$ cat src/rtl/bdd_pkg.sv
// Shared types and constants for the BDD model loader: FSM states, field widths
// and the bytes-per-word figures for the RAM1/RAM2 node records.
package bdd_pkg;

  typedef enum logic [2:0] {
    ST_IDLE,
    ST_LOAD1,
    ST_LOAD2,
    ST_CSUM,
    ST_DONE,
    ST_ERR
  } state_t;

  localparam int CLASS_W  = 8;
  localparam int THRESH_W = 10;
  localparam int LINK_W   = 9;

  localparam int RAM1_W = 3 * CLASS_W + THRESH_W;
  localparam int RAM2_W = 2 * LINK_W;

  // Number of stream bytes needed to carry a word of the given width.
  function automatic int bytes_for(input int width);
    return (width + 7) / 8;
  endfunction

  localparam int B1 = (RAM1_W + 7) / 8;
  localparam int B2 = (RAM2_W + 7) / 8;

endpackage

$ cat src/rtl/bdd_word_assembler.sv
// Byte-to-word assembler: little-endian byte lanes, a byte index counter and a
// word-complete pulse raised in the same cycle the final byte is accepted.
module bdd_word_assembler #(
  parameter int WORD_W = 34,
  parameter int NB     = (WORD_W + 7) / 8,
  parameter int KW     = $clog2(NB + 1)
) (
  input  logic            clk,
  input  logic            rst,
  input  logic            clear,
  input  logic            byte_en,
  input  logic [7:0]      byte_in,
  input  logic [KW-1:0]   nbytes,
  output logic [NB*8-1:0] word,
  output logic            word_done
);

  logic [KW-1:0] k_reg;
  logic          last_byte;

  assign last_byte = byte_en && (k_reg == nbytes - KW'(1));
  assign word_done = last_byte;

  always_ff @(posedge clk or negedge rst) begin
    if (!rst) begin
      k_reg <= '0;
    end else if (clear) begin
      k_reg <= '0;
    end else if (byte_en) begin
      k_reg <= last_byte ? '0 : k_reg + KW'(1);
    end
  end

  // The current byte is forwarded into the word so the caller can register it
  // on the acceptance edge, giving a one-cycle write latency.
  generate
    for (genvar gi = 0; gi < NB; gi++) begin : g_lane
      logic [7:0] lane_reg;
      logic       hit;

      assign hit = byte_en && (k_reg == KW'(gi));

      always_ff @(posedge clk or negedge rst) begin
        if (!rst) begin
          lane_reg <= '0;
        end else if (hit) begin
          lane_reg <= byte_in;
        end
      end

      assign word[gi*8 +: 8] = hit ? byte_in : lane_reg;
    end
  endgenerate

endmodule

$ cat src/rtl/bdd_model_loader.sv
// Byte-serial model image loader feeding the node RAM write ports.
// Optional trailing XOR checksum byte enabled by BDD_LOADER_CHECKSUM_EN.
module bdd_model_loader
  import bdd_pkg::*;
#(
  parameter int RAM1_DATA_WIDTH = 34,
  parameter int RAM2_DATA_WIDTH = 18,
  parameter int ADDR_WIDTH      = 4
) (
  input  logic                       clk,
  input  logic                       rst,
  input  logic                       restart,
  input  logic [7:0]                 s_data,
  input  logic                       s_valid,
  output logic                       s_ready,
  output logic                       we1,
  output logic                       we2,
  output logic [ADDR_WIDTH-1:0]      in_addr,
  output logic [RAM1_DATA_WIDTH-1:0] ram1_data_in,
  output logic [RAM2_DATA_WIDTH-1:0] ram2_data_in,
  output logic                       busy,
  output logic                       done,
  output logic                       err
);

  localparam int NB1  = bytes_for(RAM1_DATA_WIDTH);
  localparam int NB2  = bytes_for(RAM2_DATA_WIDTH);
  localparam int KW   = $clog2(NB1 + 1);
  localparam int NMAX = 1 << ADDR_WIDTH;

  state_t                     state_reg, state_next;
  logic [ADDR_WIDTH:0]        n_reg;
  logic [ADDR_WIDTH-1:0]      node_reg;
  logic [ADDR_WIDTH-1:0]      in_addr_reg;
  logic [RAM1_DATA_WIDTH-1:0] ram1_data_reg;
  logic [RAM2_DATA_WIDTH-1:0] ram2_data_reg;
  logic                       we1_reg, we2_reg, done_reg;

  logic            accept, load_byte, word_done, last_node, hdr_ok;
  logic [NB1*8-1:0] asm_word;
  logic [KW-1:0]   nbytes;

  assign s_ready   = (state_reg != ST_DONE) && (state_reg != ST_ERR);
  assign busy      = (state_reg == ST_LOAD1) || (state_reg == ST_LOAD2) ||
                     (state_reg == ST_CSUM);
  assign err       = (state_reg == ST_ERR);
  assign done      = done_reg;
  assign accept    = s_valid && s_ready;
  assign load_byte = accept && ((state_reg == ST_LOAD1) || (state_reg == ST_LOAD2));
  assign nbytes    = (state_reg == ST_LOAD2) ? KW'(NB2) : KW'(NB1);
  assign hdr_ok    = (s_data != 8'd0) && (32'(s_data) <= NMAX);
  assign last_node = ({1'b0, node_reg} == n_reg - 1'b1);

  assign we1          = we1_reg;
  assign we2          = we2_reg;
  assign in_addr      = in_addr_reg;
  assign ram1_data_in = ram1_data_reg;
  assign ram2_data_in = ram2_data_reg;

  bdd_word_assembler #(
    .WORD_W (RAM1_DATA_WIDTH)
  ) u_asm (
    .clk       (clk),
    .rst       (rst),
    .clear     (state_reg == ST_IDLE),
    .byte_en   (load_byte),
    .byte_in   (s_data),
    .nbytes    (nbytes),
    .word      (asm_word),
    .word_done (word_done)
  );

`ifdef BDD_LOADER_CHECKSUM_EN
  logic [7:0] csum_reg;

  // Running XOR over every accepted frame byte, header included.
  always_ff @(posedge clk or negedge rst) begin
    if (!rst) begin
      csum_reg <= '0;
    end else if (accept) begin
      csum_reg <= (state_reg == ST_IDLE) ? s_data : (csum_reg ^ s_data);
    end
  end
`endif

  always_comb begin
    state_next = state_reg;
    case (state_reg)
      ST_IDLE: begin
        if (accept) state_next = hdr_ok ? ST_LOAD1 : ST_ERR;
      end
      ST_LOAD1: begin
        if (word_done && last_node) state_next = ST_LOAD2;
      end
      ST_LOAD2: begin
`ifdef BDD_LOADER_CHECKSUM_EN
        if (word_done && last_node) state_next = ST_CSUM;
`else
        if (word_done && last_node) state_next = ST_DONE;
`endif
      end
`ifdef BDD_LOADER_CHECKSUM_EN
      ST_CSUM: begin
        if (accept) state_next = (s_data == csum_reg) ? ST_DONE : ST_ERR;
      end
`endif
      ST_DONE: begin
        if (restart) state_next = ST_IDLE;
      end
      ST_ERR: begin
        if (restart) state_next = ST_IDLE;
      end
      default: state_next = ST_IDLE;
    endcase
  end

  always_ff @(posedge clk or negedge rst) begin
    if (!rst) begin
      state_reg     <= ST_IDLE;
      n_reg         <= '0;
      node_reg      <= '0;
      in_addr_reg   <= '0;
      ram1_data_reg <= '0;
      ram2_data_reg <= '0;
      we1_reg       <= 1'b0;
      we2_reg       <= 1'b0;
      done_reg      <= 1'b0;
    end else begin
      state_reg <= state_next;
      we1_reg   <= 1'b0;
      we2_reg   <= 1'b0;
      // done trails the final RAM2 strobe by one cycle and drops with restart.
      done_reg  <= (state_reg == ST_DONE) && !restart;

      if (state_reg == ST_IDLE) begin
        node_reg <= '0;
        if (accept) n_reg <= s_data[ADDR_WIDTH:0];
      end

      if (word_done) begin
        in_addr_reg <= node_reg;
        node_reg    <= last_node ? '0 : node_reg + 1'b1;
        if (state_reg == ST_LOAD1) begin
          we1_reg       <= 1'b1;
          ram1_data_reg <= asm_word[RAM1_DATA_WIDTH-1:0];
        end else begin
          we2_reg       <= 1'b1;
          ram2_data_reg <= asm_word[RAM2_DATA_WIDTH-1:0];
        end
      end
    end
  end

endmodule
$ cat config.mk
export PLATFORM = asap7
export DESIGN_NAME = bdd_model_loader
export DESIGN_NICKNAME = d
export VERILOG_FILES = /design/src/rtl/bdd_pkg.sv /design/src/rtl/bdd_word_assembler.sv /design/src/rtl/bdd_model_loader.sv
export SDC_FILE = /design/constraint.sdc
export NUM_CORES = 1
export LEC_CHECK = 0
export BUFFER_PORTS_ARGS = -buffer_cell BUFx2_ASAP7_75t_R
export CORE_ASPECT_RATIO = 0.5
export CORE_MARGIN = 1.2
export CORE_UTILIZATION = 29
export CORNER = WC
export CTS_BUF_LIST = BUFx4_ASAP7_75t_R BUFx8_ASAP7_75t_R
export DETAILED_ROUTE_END_ITERATION = 6
export GPL_ROUTABILITY_DRIVEN = 1
export SETUP_SLACK_MARGIN = 20.0
export SYNTH_ARGS = -nofsm -noshare
export SYNTH_HDL_FRONTEND = slang
export SYNTH_SLANG_ARGS = --single-unit
$ cat constraint.sdc
# times in ps, capacitances in fF
create_clock -name clk -period 730 [get_ports clk]
set_input_delay 219 -clock clk [delete_from_list [all_inputs] [get_ports clk]]
set_output_delay 219 -clock clk [all_outputs]
set_load 1 [all_outputs]
==> implementation parameters, run 1 <==
Parameter                              Value

Run status
  Result of the run ... finished, final reports clean

Power and ir drop
  Power, Total ... 0.462 mW
  Static leakage ... 929 nW
  PD cells ... 5400 nW/um^2
  Max VDD drop ... 1660 uV

Cells and area
  Count of non-filler cells in the finished layout ... 725
  Area grow syn2layout ... 15.5%
  Proportion of layout cells with a drive suffix above 1 ... 36.9%
  N_diodes ... 0
  Final standard cell area without fillers ... 85.6 um^2
  Layout Nets ... 651
  Filler cells ... 1,150
  Utilization after layout ... 34.3%

Timing
  Worst hold margin ... 97.5 ps
  Transition time of the tightest slew-check pin ... 272 ps
  Setup TNS ... 0 ps
  Slew headroom ... 15.2%
  Final setup margin ... 145 ps
  RSZ-0062 raised after global routing ... no
  Final period utilization ... 80.2%
  Fmax ... 1710 MHz
  Final setup skew ... 5.15 ps
  Final Max Slew Viols ... 0
  Final hold violation count ... 0
  Final setup violation count ... 0
  Clock period minus worst slack ... 585 ps

Setup path
  Worst r2r path cells ... 7
  Worst reg2reg path endpoint ... ram2_data_in[9]
  Launching element type of the critical path ... flop
  Arrival @ worst endpoint ... 659 ps
  Worst setup path end ... ram2_data_in[9]
  Type of the worst setup path ... flop to flop
  Critical Path RT ... 803 ps
  R2r setup slk ... 145 ps
  Beginning of the worst register-to-register path ... state_reg[0]
  Source of the critical timing path ... state_reg[0]
  Cell breakdown of the critical path ... INVx3, OR5x1, OA21x2, OR3x1, BUFx2, AND2x2, AO21x1
  Critical Path End Type ... flop
  Stage delay of the slowest cell on the critical path ... 144 ps
  Cell with the largest stage delay on the worst path ... DFFASRHQNx1_ASAP7_75t_R
  Max Fanout on Critical Path ... 12

Clocking
  Clock-pin slew of the registers on the worst-case setup and hold paths ... 29 ps
  Hold-fix buffers at CTS ... 0
  TritonCTS Buffers ... 9
  CTS Buffer Depth ... 2
  Cts repair resizes ... 0
  Clock latency at the later pin of the worst-skew pair ... 79 ps
  # H-tree levels ... 3
  Post CTS Setup Buffer Count ... 0
  Root buffer selected by CTS ... BUFx8_ASAP7_75t_R
  Clock tree from TritonCTS ... done
  CTS Sinks ... 108

Die
  Die footprint ... 343 um^2
  Die outline height ... 13.7 um
  CORE AREA ... 250 um^2
  Die span in x ... 25.0 um
  Row count ... 41
  Initial standard-cell utilization of the core ... 29.7%
  Top Ports ... 74

Logic synthesis
  Dominant register cell in the synthesized netlist ... DFFASRHQNx1_ASAP7_75t_R
  Post-synthesis area per instance ... 0.152 um^2
  Ys Warns ... 1
  Sequential area share after synthesis ... 55.2%
  Number of synthesized register bits ... 108
  Async set-or-reset flop fraction in the synthesized netlist ... 100%
  Post-Syn Area ... 74.2 um^2
  Synthesized instance count ... 487
  Library cells used by synthesis ... 36

Placement
  Place WS ... 87.8 ps
  Final HPWL from detailed placement ... 1.03 mm
  Count of port buffers added during placement ... 73
  Placed Instances ... 710
  Area after detailed placement ... 82.9 um^2
  GP Congestion ... 0.539

Routing
  Overall routed net length ... 1.50 mm
  Drt drc ... 0
  Number of optimization iterations in the first detailed-route pass ... 4
  Number of DRC markers after the initial detailed-route iteration ... 95
  Vias per std cell ... 6.53
  Routed wirelength normalized by instance count ... 2.06 um
  Final antenna-violating net count ... 0
  Number of vias in the routed layout ... 4,731

Global route
  Total Routing Usage GR ... 5.36%
  Remaining global-route overflow ... 0
  Largest net degree at the start of global routing ... 79
  Wire length of the first global-routing pass ... 2.33 mm
  Number of global-route vias before repair ... 4,277

Flow run
  Number of max-cap violations ... 0

Worst hold path
  Min-delay worst type ... flop to flop
layout by cell type (no fill, tap or decap), types with 5 or more instances in the layout:
cell type | synthesis | routed
BUFx2_ASAP7_75t_R | 13 | 73
AO21x2_ASAP7_75t_R | 21 | 21
NOR2x1_ASAP7_75t_R | 12 | 12
AND2x2_ASAP7_75t_R | 48 | 48
OR2x2_ASAP7_75t_R | 10 | 10
NAND2x1_ASAP7_75t_R | 41 | 41
AND3x1_ASAP7_75t_R | 6 | 6
OA21x2_ASAP7_75t_R | 51 | 51
DFFASRHQNx1_ASAP7_75t_R | 108 | 108
XNOR2x2_ASAP7_75t_R | 5 | 5
INVx1_ASAP7_75t_R | 68 | 68
OR3x1_ASAP7_75t_R | 10 | 10
TIEHIx1_ASAP7_75t_R | 1 | 108
OR4x1_ASAP7_75t_R | 5 | 5
AO21x1_ASAP7_75t_R | 29 | 29
BUFx8_ASAP7_75t_R | 0 | 10
cell type report:
cell class / instances / area, um^2 / area share, %
Clock buffer: 10 / 1.75 / 2.04
Inverter: 72 / 3.30 / 3.85
Timing Repair Buffer: 76 / 5.67 / 6.62
Sequential cell: 108 / 40.9 / 47.8
Multi-Input combinational cell: 264 / 25.9 / 30.2
Clock inverter: 5 / 0.977 / 1.14
Tie cell: 108 / 4.72 / 5.52
Tap cell: 82 / 2.39 / 2.79
synthesized netlist by cell type (all sizes together) (4+ instances only):
master,number,area share (%)
AND2,48,5.7
AND3,6,0.71
AND4,4,0.55
AO21,50,6.3
BUF,42,5.4
DFFASRHQN,108,55
INV,72,4.4
NAND2,41,4.8
NOR2,12,1.4
OA21,51,7.0
OR2,10,1.2
OR3,10,1.2
OR4,5,0.69
OR5,4,0.63
XNOR2,6,1.3
per-layer routing:
layer	GRT usage, %	up-vias	wire length, um
M1	-	1716	-
M2	12.1	2703	593
M3	10.2	234	711
M5	2.00	0	70
M4	2.03	78	121
M6	0	0	0
M7	0	-	0
cell families (layout without fill, tap and decap cells):
kind of cell,after synthesis,in the layout,share of synthesized area (%)
AOI/OAI and AO/OA,114,114,15.8
xor gates and xnor gates,9,9,1.97
buffers and inverters,114,163,9.85
DFF,108,108,55.2
other,1,108,0.0590
and+or+nand+nor,141,141,17.1
power breakdown:
part / internal [mW] / total, mW / switching, mW
Combinational: 0.0909 / 0.174 / 0.0824
Clock: 0.0405 / 0.0883 / 0.0478
Sequential: 0.176 / 0.200 / 0.0233
Total: 0.308 / 0.462 / 0.153
how the worst min path moves through the flow:
stage,start,end,slack (ps),cells after the start
6_report,u_asm.g_lane[2].lane_reg[7],u_asm.g_lane[2].lane_reg[7],97,2
5_1_grt,u_asm.g_lane[2].lane_reg[3],u_asm.g_lane[2].lane_reg[3],99,2
4_1_cts,u_asm.g_lane[2].lane_reg[7],u_asm.g_lane[2].lane_reg[7],98,2
3_5_place_dp,u_asm.g_lane[3].lane_reg[2],u_asm.g_lane[3].lane_reg[2],97,2
3_3_place_gp,u_asm.g_lane[3].lane_reg[2],u_asm.g_lane[3].lane_reg[2],97,2
2_1_floorplan,u_asm.g_lane[3].lane_reg[7],u_asm.g_lane[3].lane_reg[7],95,2
worst max-delay path: cells and delay by family (launching register included):
family	cells	cell delay, ps
buffers and inverters	2	120
and+or+nand+nor	3	228
DFF	1	144
AOI/OAI and AO/OA	2	80
Power figures use the tool's default switching activity.
==> inputs of run 2 (changes only) <==
--- a/config.mk
+++ b/config.mk
@@ -5,6 +5,7 @@
 export SDC_FILE = /design/constraint.sdc
 export NUM_CORES = 1
 export LEC_CHECK = 0
+export ABC_AREA = 1
 export BUFFER_PORTS_ARGS = -buffer_cell BUFx2_ASAP7_75t_R
 export CORE_ASPECT_RATIO = 0.5
 export CORE_MARGIN = 1.2
==> constraint.sdc (replaced) <==
# times in ps, capacitances in fF
create_clock -name clk -period 560 [get_ports clk]
set_input_delay 168 -clock clk [delete_from_list [all_inputs] [get_ports clk]]
set_output_delay 168 -clock clk [all_outputs]
set_load 1 [all_outputs]
==> run 2 against run 1 <==
  * Utilization is 0.94 points higher
  * Combinational power grew 55%
  * Largest cell class unchanged
  * Critical path depth is 3 higher
  * Non-clock buffer count is 19 higher
  * Critical endpoint is now ram1_data_in[14]
  * Critical path type unchanged
  * Synthesized area up 10%
==> implementation parameters, run 2 <==
Parameter                              Value

Placement
  Count of port buffers added during placement ... 73 (unchanged)
  Place WS ... 25.7 ps (-62.2 ps)
  GP Congestion ... 0.536 (-0.57%)
  Final HPWL from detailed placement ... 1.20 mm (+17%)

Logic synthesis
  Largest family of logic cells by synthesized area ... compound AO/OA/AOI/OAI gates
  Adder-cell area share of the yosys netlist ... 0% (unchanged)
  Largest area contributor in the synthesized netlist ... DFFASRHQNx1_ASAP7_75t_R
  Most frequent cell after synthesis ... INVx1_ASAP7_75t_R
  Library cells used by synthesis ... 27 (-25%)
  Ys Warns ... 1 (unchanged)
  Synthesized instance count ... 584 (+20%)
  Fraction of post-synthesis cell area in the top cell type by area ... 50.2% (-5.0 points)
  Largest cells by area after synthesis ... DFFASRHQNx1_ASAP7_75t_R, OAI21x1_ASAP7_75t_R, AO21x1_ASAP7_75t_R
  Top cells by count, synth ... INVx1_ASAP7_75t_R, DFFASRHQNx1_ASAP7_75t_R, OAI21x1_ASAP7_75t_R
  Number of synthesized register bits ... 108 (unchanged)
  Simple-gate area share of the yosys netlist ... 17.4% (+0.29 points)
  Sequential area share after synthesis ... 50.2% (-5.0 points)
  Complex-gate fraction of the synthesized area ... 21.5% (+5.7 points)
  Post-Syn Area ... 81.5 um^2 (+10%)
  Dominant register cell in the synthesized netlist ... DFFASRHQNx1_ASAP7_75t_R
  XOR/XNOR share of the synthesized area ... 1.57% (-0.39 points)
  Post-synthesis area per instance ... 0.140 um^2 (-8.3%)
  Async set-or-reset flop fraction in the synthesized netlist ... 100% (unchanged)

Timing
  Final setup margin ... 37.3 ps (-108 ps)
  Final setup skew ... 5.50 ps (+0.352 ps)
  Transition time of the tightest slew-check pin ... 209 ps (-62.2 ps)
  Final setup violation count ... 0 (unchanged)
  Fmax ... 1910 MHz (+12%)
  RSZ-0062 raised after global routing ... yes
  Final period utilization ... 93.3% (+13 points)
  Final Max Slew Viols ... 0 (unchanged)
  Final hold violation count ... 0 (unchanged)
  Slew headroom ... 34.6% (+19 points)
  Clock period minus worst slack ... 523 ps (-62.4 ps)
  Setup TNS ... 0 ps (unchanged)

Die
  Die footprint ... 372 um^2 (+8.6%)
  CORE AREA ... 275 um^2 (+9.9%)
  Die span in x ... 26.1 um (+4.4%)
  Die outline height ... 14.3 um (+4.0%)
  Top Ports ... 74 (unchanged)
  Row count ... 43 (+4.9%)
  Initial standard-cell utilization of the core ... 29.7% (about the same)

Setup path
  Worst r2r path cells ... 10 (+3)
  Stage delay of the slowest cell on the critical path ... 116 ps (-27 ps)
  Number of buffers and inverters on the critical path ... 4 (+2)
  Arrival @ worst endpoint ... 573 ps (-85 ps)
  Cell breakdown of the critical path ... BUFx3, OR3x1, AOI21x1, BUFx2, INVx1, OR3x1, BUFx5, NOR2x1, OAI21x1, NAND2x1
  Family with the most delay on the worst path ... buffers and inverters
  Max Fanout on Critical Path ... 24 (+12)
  Beginning of the worst register-to-register path ... state_reg[0]
  Type of the worst setup path ... flop to flop
  Worst reg2reg path endpoint ... ram1_data_in[14]
  Cell with the largest stage delay on the worst path ... DFFASRHQNx1_ASAP7_75t_R
  Critical Path RT ... 611 ps (-193 ps)
  CP most frequent cell ... OR3x1_ASAP7_75t_R
  Launching element type of the critical path ... flop
  Critical Path End Type ... flop
  R2r setup slk ... 37 ps (-108 ps)

Clocking
  Clock latency at the later pin of the worst-skew pair ... 81 ps (+2 ps)
  Clock-pin slew of the registers on the worst-case setup and hold paths ... 30 ps (about the same)
  Clock tree from TritonCTS ... done
  Hold-fix buffers at CTS ... 0 (unchanged)
  CTS Sinks ... 108 (unchanged)
  # H-tree levels ... 3 (unchanged)
  Cts repair resizes ... 0 (unchanged)
  Post CTS Setup Buffer Count ... 0 (unchanged)
  TritonCTS Buffers ... 9 (unchanged)
  CTS Buffer Depth ... 2 (unchanged)
  Root buffer selected by CTS ... BUFx8_ASAP7_75t_R

Routing
  Vias per std cell ... 6.33 (-3.0%)
  Number of optimization iterations in the first detailed-route pass ... 4 (unchanged)
  Number of DRC markers after the initial detailed-route iteration ... 99 (+4.2%)
  Overall routed net length ... 1.63 mm (+8.8%)
  Routed wirelength normalized by instance count ... 1.88 um (-8.8%)
  Drt drc ... 0 (unchanged)
  Final antenna-violating net count ... 0 (unchanged)
  Number of vias in the routed layout ... 5,475 (+16%)

Cells and area
  Most common cell after layout, fill and taps aside ... INVx1_ASAP7_75t_R
  Proportion of layout cells with a drive suffix above 1 ... 21.6% (-15 points)
  N_diodes ... 0 (unchanged)
  Area grow syn2layout ... 18.5%
  Layout Nets ... 786 (+21%)
  Most frequent cells in the layout ... INVx1_ASAP7_75t_R, DFFASRHQNx1_ASAP7_75t_R, TIEHIx1_ASAP7_75t_R, OAI21x1_ASAP7_75t_R, BUFx2_ASAP7_75t_R

Global route
  Wire length of the first global-routing pass ... 2.63 mm (+13%)
  Largest net degree at the start of global routing ... 64 (-19%)
  Remaining global-route overflow ... 0 (unchanged)
  Total Routing Usage GR ... 5.48% (+0.11 points)
  Number of global-route vias before repair ... 5,152 (+20%)

Power and ir drop
  Part of the total power dissipated in combinational logic ... 40.4% (+2.8 points)
  Power, Total ... 0.667 mW (+44%)
  Net switching component of the power ... 0.246 mW (+60%)
  Power share of the clock group ... 17.4% (-1.7 points)
  Internal cell power ... 0.420 mW (+37%)
  Max VDD drop ... 2540 uV (+53%)
  Static leakage ... 929 nW (about the same)
  PD cells ... 6900 nW/um^2 (+28%)
  Fraction of power spent switching nets ... 36.9% (+3.6 points)
  Reg power frac ... 42.1% (-1.2 points)

Worst hold path
  Hold Path Cell Cnt ... 1 (-1)
  Min-delay worst type ... flop to flop
  Min-Delay Endpoint ... ram1_data_in[30]
  HP Start ... ram1_data_in[30]

Flow run
  Number of max-cap violations ... 0 (unchanged)

Run status
  Result of the run ... finished, final reports clean
==> run 2: changes by cell type in the layout (fill, tap and decap cells not counted), moves of 8 or more <==
cell,change
AND2x2_ASAP7_75t_R,-11
INVx1_ASAP7_75t_R,+54
AO21x2_ASAP7_75t_R,-21
NOR2x1_ASAP7_75t_R,+44
OAI21x1_ASAP7_75t_R,+90
BUFx2_ASAP7_75t_R,+9
AO21x1_ASAP7_75t_R,+34
OR2x2_ASAP7_75t_R,-8
OA21x2_ASAP7_75t_R,-48
==> run 2: power groups by stage <==
stage / clock, mW / combinational (mW) / sequential (mW)
finish: 0.116 / 0.270 / 0.281
global route: 0.123 / 0.287 / 0.285
CTS: 0.119 / 0.270 / 0.283
detailed placement: 0 / 0.268 / 0.286
global placement: 0 / 0.266 / 0.287
floorplan: 0 / 0.214 / 0.280
==> run 2: layout make-up <==
class | instances | area (um^2)
tap | 86 | 2.51
timing repair buffer | 95 | 7.52
clock buffer | 9 | 1.57
clock inverter | 7 | 0.933
inverter | 124 | 5.45
sequential | 108 | 40.9
fill | 1303 | 178
multi-input combinational | 328 | 33.0
tie | 108 | 4.72
==> run 2: stage by stage <==
step / util [%] / instance area, um^2 / hold slack (ps) / cells
2_1_floorplan: - / 86.2 / 78.9 / 691
3_3_place_gp: 34.2 / 93.9 / 82.0 / 846
3_5_place_dp: 34.2 / 93.9 / 82.4 / 846
4_1_cts: 35.1 / 96.4 / 82.0 / 862
5_1_grt: 35.2 / 96.7 / 84.4 / 865
6_report: 35.2 / 96.7 / 81.2 / 865
==> run 2: worst max-delay path by stage <==
stage | start | end | slack (ps) | cells after the start
after detailed placement | state_reg[0] | ram1_data_in[33] | 26 | 10
after global placement | state_reg[0] | ram1_data_in[32] | 28 | 10
after CTS | state_reg[0] | ram1_data_in[33] | 21 | 10
after floorplan | state_reg[0] | ram2_data_in[16] | 48 | 11
final | state_reg[0] | ram1_data_in[14] | 37 | 10
after global routing | state_reg[0] | ram2_data_in[8] | 19 | 10
==> run 2: logic make-up (layout without fill, tap and decap cells) <==
family | count (synthesis) | after routing
buf+inv | 147 | 235
other cells | 1 | 108
compound gates | 166 | 166
xor+xnor | 8 | 8
flops | 108 | 108
simple gates | 154 | 154
==> run 2: routing by layer <==
metal  part of all wire, %  wire length, um  up-vias  GRT usage [%]
M5                     4.0               65        0           1.72
M4                     5.2               85       77           1.36
M2                      40              648     3113           12.4
M1                       -                -     2064              -
M7                       0                0        -              0
M3                      51              829      221           11.2
M6                       0                0        0              0
==> run 2: worst reg2reg max path, stage delays in order, from the launching register on <==
cell and delay, ps:
DFFASRHQNx1_ASAP7_75t_R 116, BUFx3_ASAP7_75t_R 46, OR3x1_ASAP7_75t_R 52, AOI21x1_ASAP7_75t_R 32, BUFx2_ASAP7_75t_R 45, INVx1_ASAP7_75t_R 15, OR3x1_ASAP7_75t_R 42, BUFx5_ASAP7_75t_R 56
NOR2x1_ASAP7_75t_R 44, OAI21x1_ASAP7_75t_R 24, NAND2x1_ASAP7_75t_R 22
==> inputs of run 3 (changes only) <==
--- a/config.mk
+++ b/config.mk
@@ -14,6 +14,7 @@
 export CTS_BUF_LIST = BUFx4_ASAP7_75t_R BUFx8_ASAP7_75t_R
 export DETAILED_ROUTE_END_ITERATION = 6
 export GPL_ROUTABILITY_DRIVEN = 1
+export PLACE_DENSITY = 0.53
 export SETUP_SLACK_MARGIN = 20.0
 export SYNTH_ARGS = -nofsm -noshare
 export SYNTH_HDL_FRONTEND = slang
==> run 3 against run 2 <==
  * Total power fell by 0.72%
  * Final cell count down 0.12%
  * Hold slack better by 0.63 ps
  * Largest power group unchanged
  * Highest routed layer unchanged
  * First-iteration DRC count increased by 29%
  * Critical path depth unchanged
==> implementation parameters, run 3 (synthesis results as in run 2) <==
Parameter                              Value

Timing
  Final hold violation count ... 0 (unchanged)
  Final setup violation count ... 0 (unchanged)
  Final Max Slew Viols ... 0 (unchanged)
  RSZ-0062 raised after global routing ... yes
  Final setup skew ... 4.97 ps (-0.527 ps)
  Transition time of the tightest slew-check pin ... 187 ps (-22.6 ps)
  Clock period minus worst slack ... 533 ps (+9.86 ps)
  Final period utilization ... 95.1% (+1.8 points)
  Setup TNS ... 0 ps (unchanged)
  Fmax ... 1880 MHz (-1.9%)
  Slew headroom ... 41.7% (+7.1 points)

Die
  Die outline height ... 14.3 um (unchanged)
  Row count ... 43 (unchanged)
  Die span in x ... 26.1 um (unchanged)
  Initial standard-cell utilization of the core ... 29.7% (unchanged)
  Die footprint ... 372 um^2 (unchanged)
  Top Ports ... 74 (unchanged)
  CORE AREA ... 275 um^2 (unchanged)

Setup path
  Source of the critical timing path ... state_reg[1]
  Worst setup path end ... ram2_data_in[11]
  Stage delay of the slowest cell on the critical path ... 105 ps (-11 ps)
  Cell with the largest stage delay on the worst path ... DFFASRHQNx1_ASAP7_75t_R
  Critical Path End Type ... flop
  Worst r2r path cells ... 10 (unchanged)
  Total number of cells along the worst setup path ... 10 (unchanged)
  Type of the worst setup path ... flop to flop
  Arrival @ worst endpoint ... 586 ps (+13 ps)
  Worst reg2reg path endpoint ... ram2_data_in[11]
  R2r setup slk ... 27 ps (-10 ps)
  Launching element type of the critical path ... flop
  Number of buffers and inverters on the critical path ... 3 (-1)
  Beginning of the worst register-to-register path ... state_reg[1]
  Cell breakdown of the critical path ... INVx2, OR3x1, AOI21x1, NAND2x2, INVx2, NAND2x2, NOR2x2, BUFx6f, OAI21x1, NAND2x1
  Max Fanout on Critical Path ... 29 (+21%)
  Family with the most delay on the worst path ... simple AND/OR/NAND/NOR gates
  Critical Path RT ... 613 ps (+3 ps)

Power and ir drop
  Reg power frac ... 42.3% (+0.2 points)
  Fraction of power spent switching nets ... 36.3% (-0.53 points)
  Static leakage ... 919 nW (-1.0%)
  Net switching component of the power ... 0.241 mW (-2.1%)
  Part of the total power dissipated in combinational logic ... 40.9% (+0.5 points)
  PD cells ... 6870 nW/um^2 (-0.46%)
  Power share of the clock group ... 16.7% (-0.7 points)
  Power, Total ... 0.662 mW (-0.72%)
  Internal cell power ... 0.421 mW (+0.12%)
  Max VDD drop ... 2180 uV (-14%)

Global route
  Total Routing Usage GR ... 5.57% (+0.096 points)
  Number of global-route vias before repair ... 5,116 (-0.70%)
  Remaining global-route overflow ... 0 (unchanged)
  Wire length of the first global-routing pass ... 2.65 mm (+0.99%)
  Largest net degree at the start of global routing ... 61 (-4.7%)

Clocking
  TritonCTS Buffers ... 9 (unchanged)
  Root buffer selected by CTS ... BUFx8_ASAP7_75t_R
  # H-tree levels ... 3 (unchanged)
  Clock tree from TritonCTS ... done
  Clock-pin slew of the registers on the worst-case setup and hold paths ... 32 ps (+2 ps)
  CTS Sinks ... 108 (unchanged)
  Clock latency at the later pin of the worst-skew pair ... 80 ps (about the same)
  CTS Buffer Depth ... 2 (unchanged)

Cells and area
  Most frequent cells in the layout ... INVx1_ASAP7_75t_R, DFFASRHQNx1_ASAP7_75t_R, TIEHIx1_ASAP7_75t_R, OAI21x1_ASAP7_75t_R, BUFx2_ASAP7_75t_R
  N_diodes ... 0 (unchanged)
  Layout Nets ... 785 (-0.13%)
  Proportion of layout cells with a drive suffix above 1 ... 21.5% (-0.10 points)
  Count of non-filler cells in the finished layout ... 864 (-0.12%)
  Area grow syn2layout ... 18.2%
  Utilization after layout ... 35.1% (-0.090 points)
  Most common cell after layout, fill and taps aside ... INVx1_ASAP7_75t_R
  Filler cells ... 1,383 (+6.1%)

Flow run
  Number of max-cap violations ... 0 (unchanged)

Placement
  Final HPWL from detailed placement ... 1.21 mm (+0.76%)
  Placed Instances ... 847 (+0.12%)
  GP Congestion ... 0.534 (-0.39%)
  Count of port buffers added during placement ... 73 (unchanged)

Routing
  Routed wirelength normalized by instance count ... 1.94 um (+2.8%)
  M4 Routed Length ... 88 um (+3.5%)
  Drt drc ... 0 (unchanged)
  Length of routed wiring on M2 ... 701 um (+8.2%)
  Vias per std cell ... 6.27 (-1.0%)
  Number of DRC markers after the initial detailed-route iteration ... 128 (+29%)
  Final antenna-violating net count ... 0 (unchanged)
  Number of optimization iterations in the first detailed-route pass ... 3 (-1)
  M3 WL ... 821 um (-0.97%)
  Overall routed net length ... 1.67 mm (+2.7%)
  Number of vias in the routed layout ... 5,414 (-1.1%)

Worst hold path
  Min-delay worst type ... flop to flop

Run status
  Result of the run ... finished, final reports clean
==> run 3: worst min-delay path by stage <==
stage,to,slack [ps],cells past startpoint,startpoint
2_1_floorplan,ram2_data_in[0],79,1,ram2_data_in[0]
3_3_place_gp,ram2_data_in[6],82,1,ram2_data_in[6]
3_5_place_dp,ram1_data_in[19],82,1,ram1_data_in[19]
4_1_cts,ram1_data_in[28],83,1,ram1_data_in[28]
5_1_grt,ram1_data_in[28],84,1,ram1_data_in[28]
6_report,ram1_data_in[5],82,1,ram1_data_in[5]
==> run 3: worst register-to-register path, delay by kind of cell, from the launching register on <==
| kind | cells | stage delay (ps) |
|---|---|---|
| DFF | 1 | 105 |
| and+or+nand+nor | 5 | 164 |
| buffers and inverters | 3 | 131 |
| AOI/OAI and AO/OA | 2 | 106 |
==> run 3: timing repair <==
item,4_1_cts,5_1_grt
endpoints found under the setup margin,0,23
setup buffers,0,1
resized for setup,0,3
hold buffers,0,0
==> run 3: layer usage <==
layer | up-vias | GRT usage [%] | share of wire, %
M6 | 0 | 0 | 0
M2 | 3089 | 12.9 | 42
M5 | 0 | 1.74 | 3.6
M1 | 2062 | - | -
M4 | 73 | 1.52 | 5.3
M3 | 190 | 11.0 | 49
M7 | - | 0 | 0
==> run 3: area by class of cell <==
class / count / area (um^2) / area share, %
Clock buffer: 10 / 1.68 / 1.74
Multi-Input combinational cell: 328 / 33.0 / 34.2
Clock inverter: 6 / 0.671 / 0.696
Tap cell: 86 / 2.51 / 2.60
Tie cell: 108 / 4.72 / 4.90
Inverter: 124 / 5.45 / 5.66
Timing Repair Buffer: 94 / 7.44 / 7.71
Sequential cell: 108 / 40.9 / 42.5
==> run 3: through the flow <==
| stage | hold slack [ps] | instance area (um^2) | setup slack, ps |
|---|---|---|---|
| floorplan | 78.9 | 86.2 | 48.5 |
| global placement | 82.4 | 93.9 | 21.0 |
| detailed placement | 82.5 | 93.9 | 14.0 |
| CTS | 83.1 | 96.3 | 27.8 |
| global route | 84.1 | 96.4 | 18.8 |
| finish | 81.9 | 96.4 | 27.4 |
==> run 3: power groups by stage <==
stage | Combinational [mW] | Sequential [mW] | Clock (mW)
after detailed placement | 0.271 | 0.285 | 0
after CTS | 0.273 | 0.281 | 0.113
after global placement | 0.270 | 0.285 | 0
after global routing | 0.289 | 0.284 | 0.119
final | 0.271 | 0.280 | 0.111
after floorplan | 0.214 | 0.280 | 0
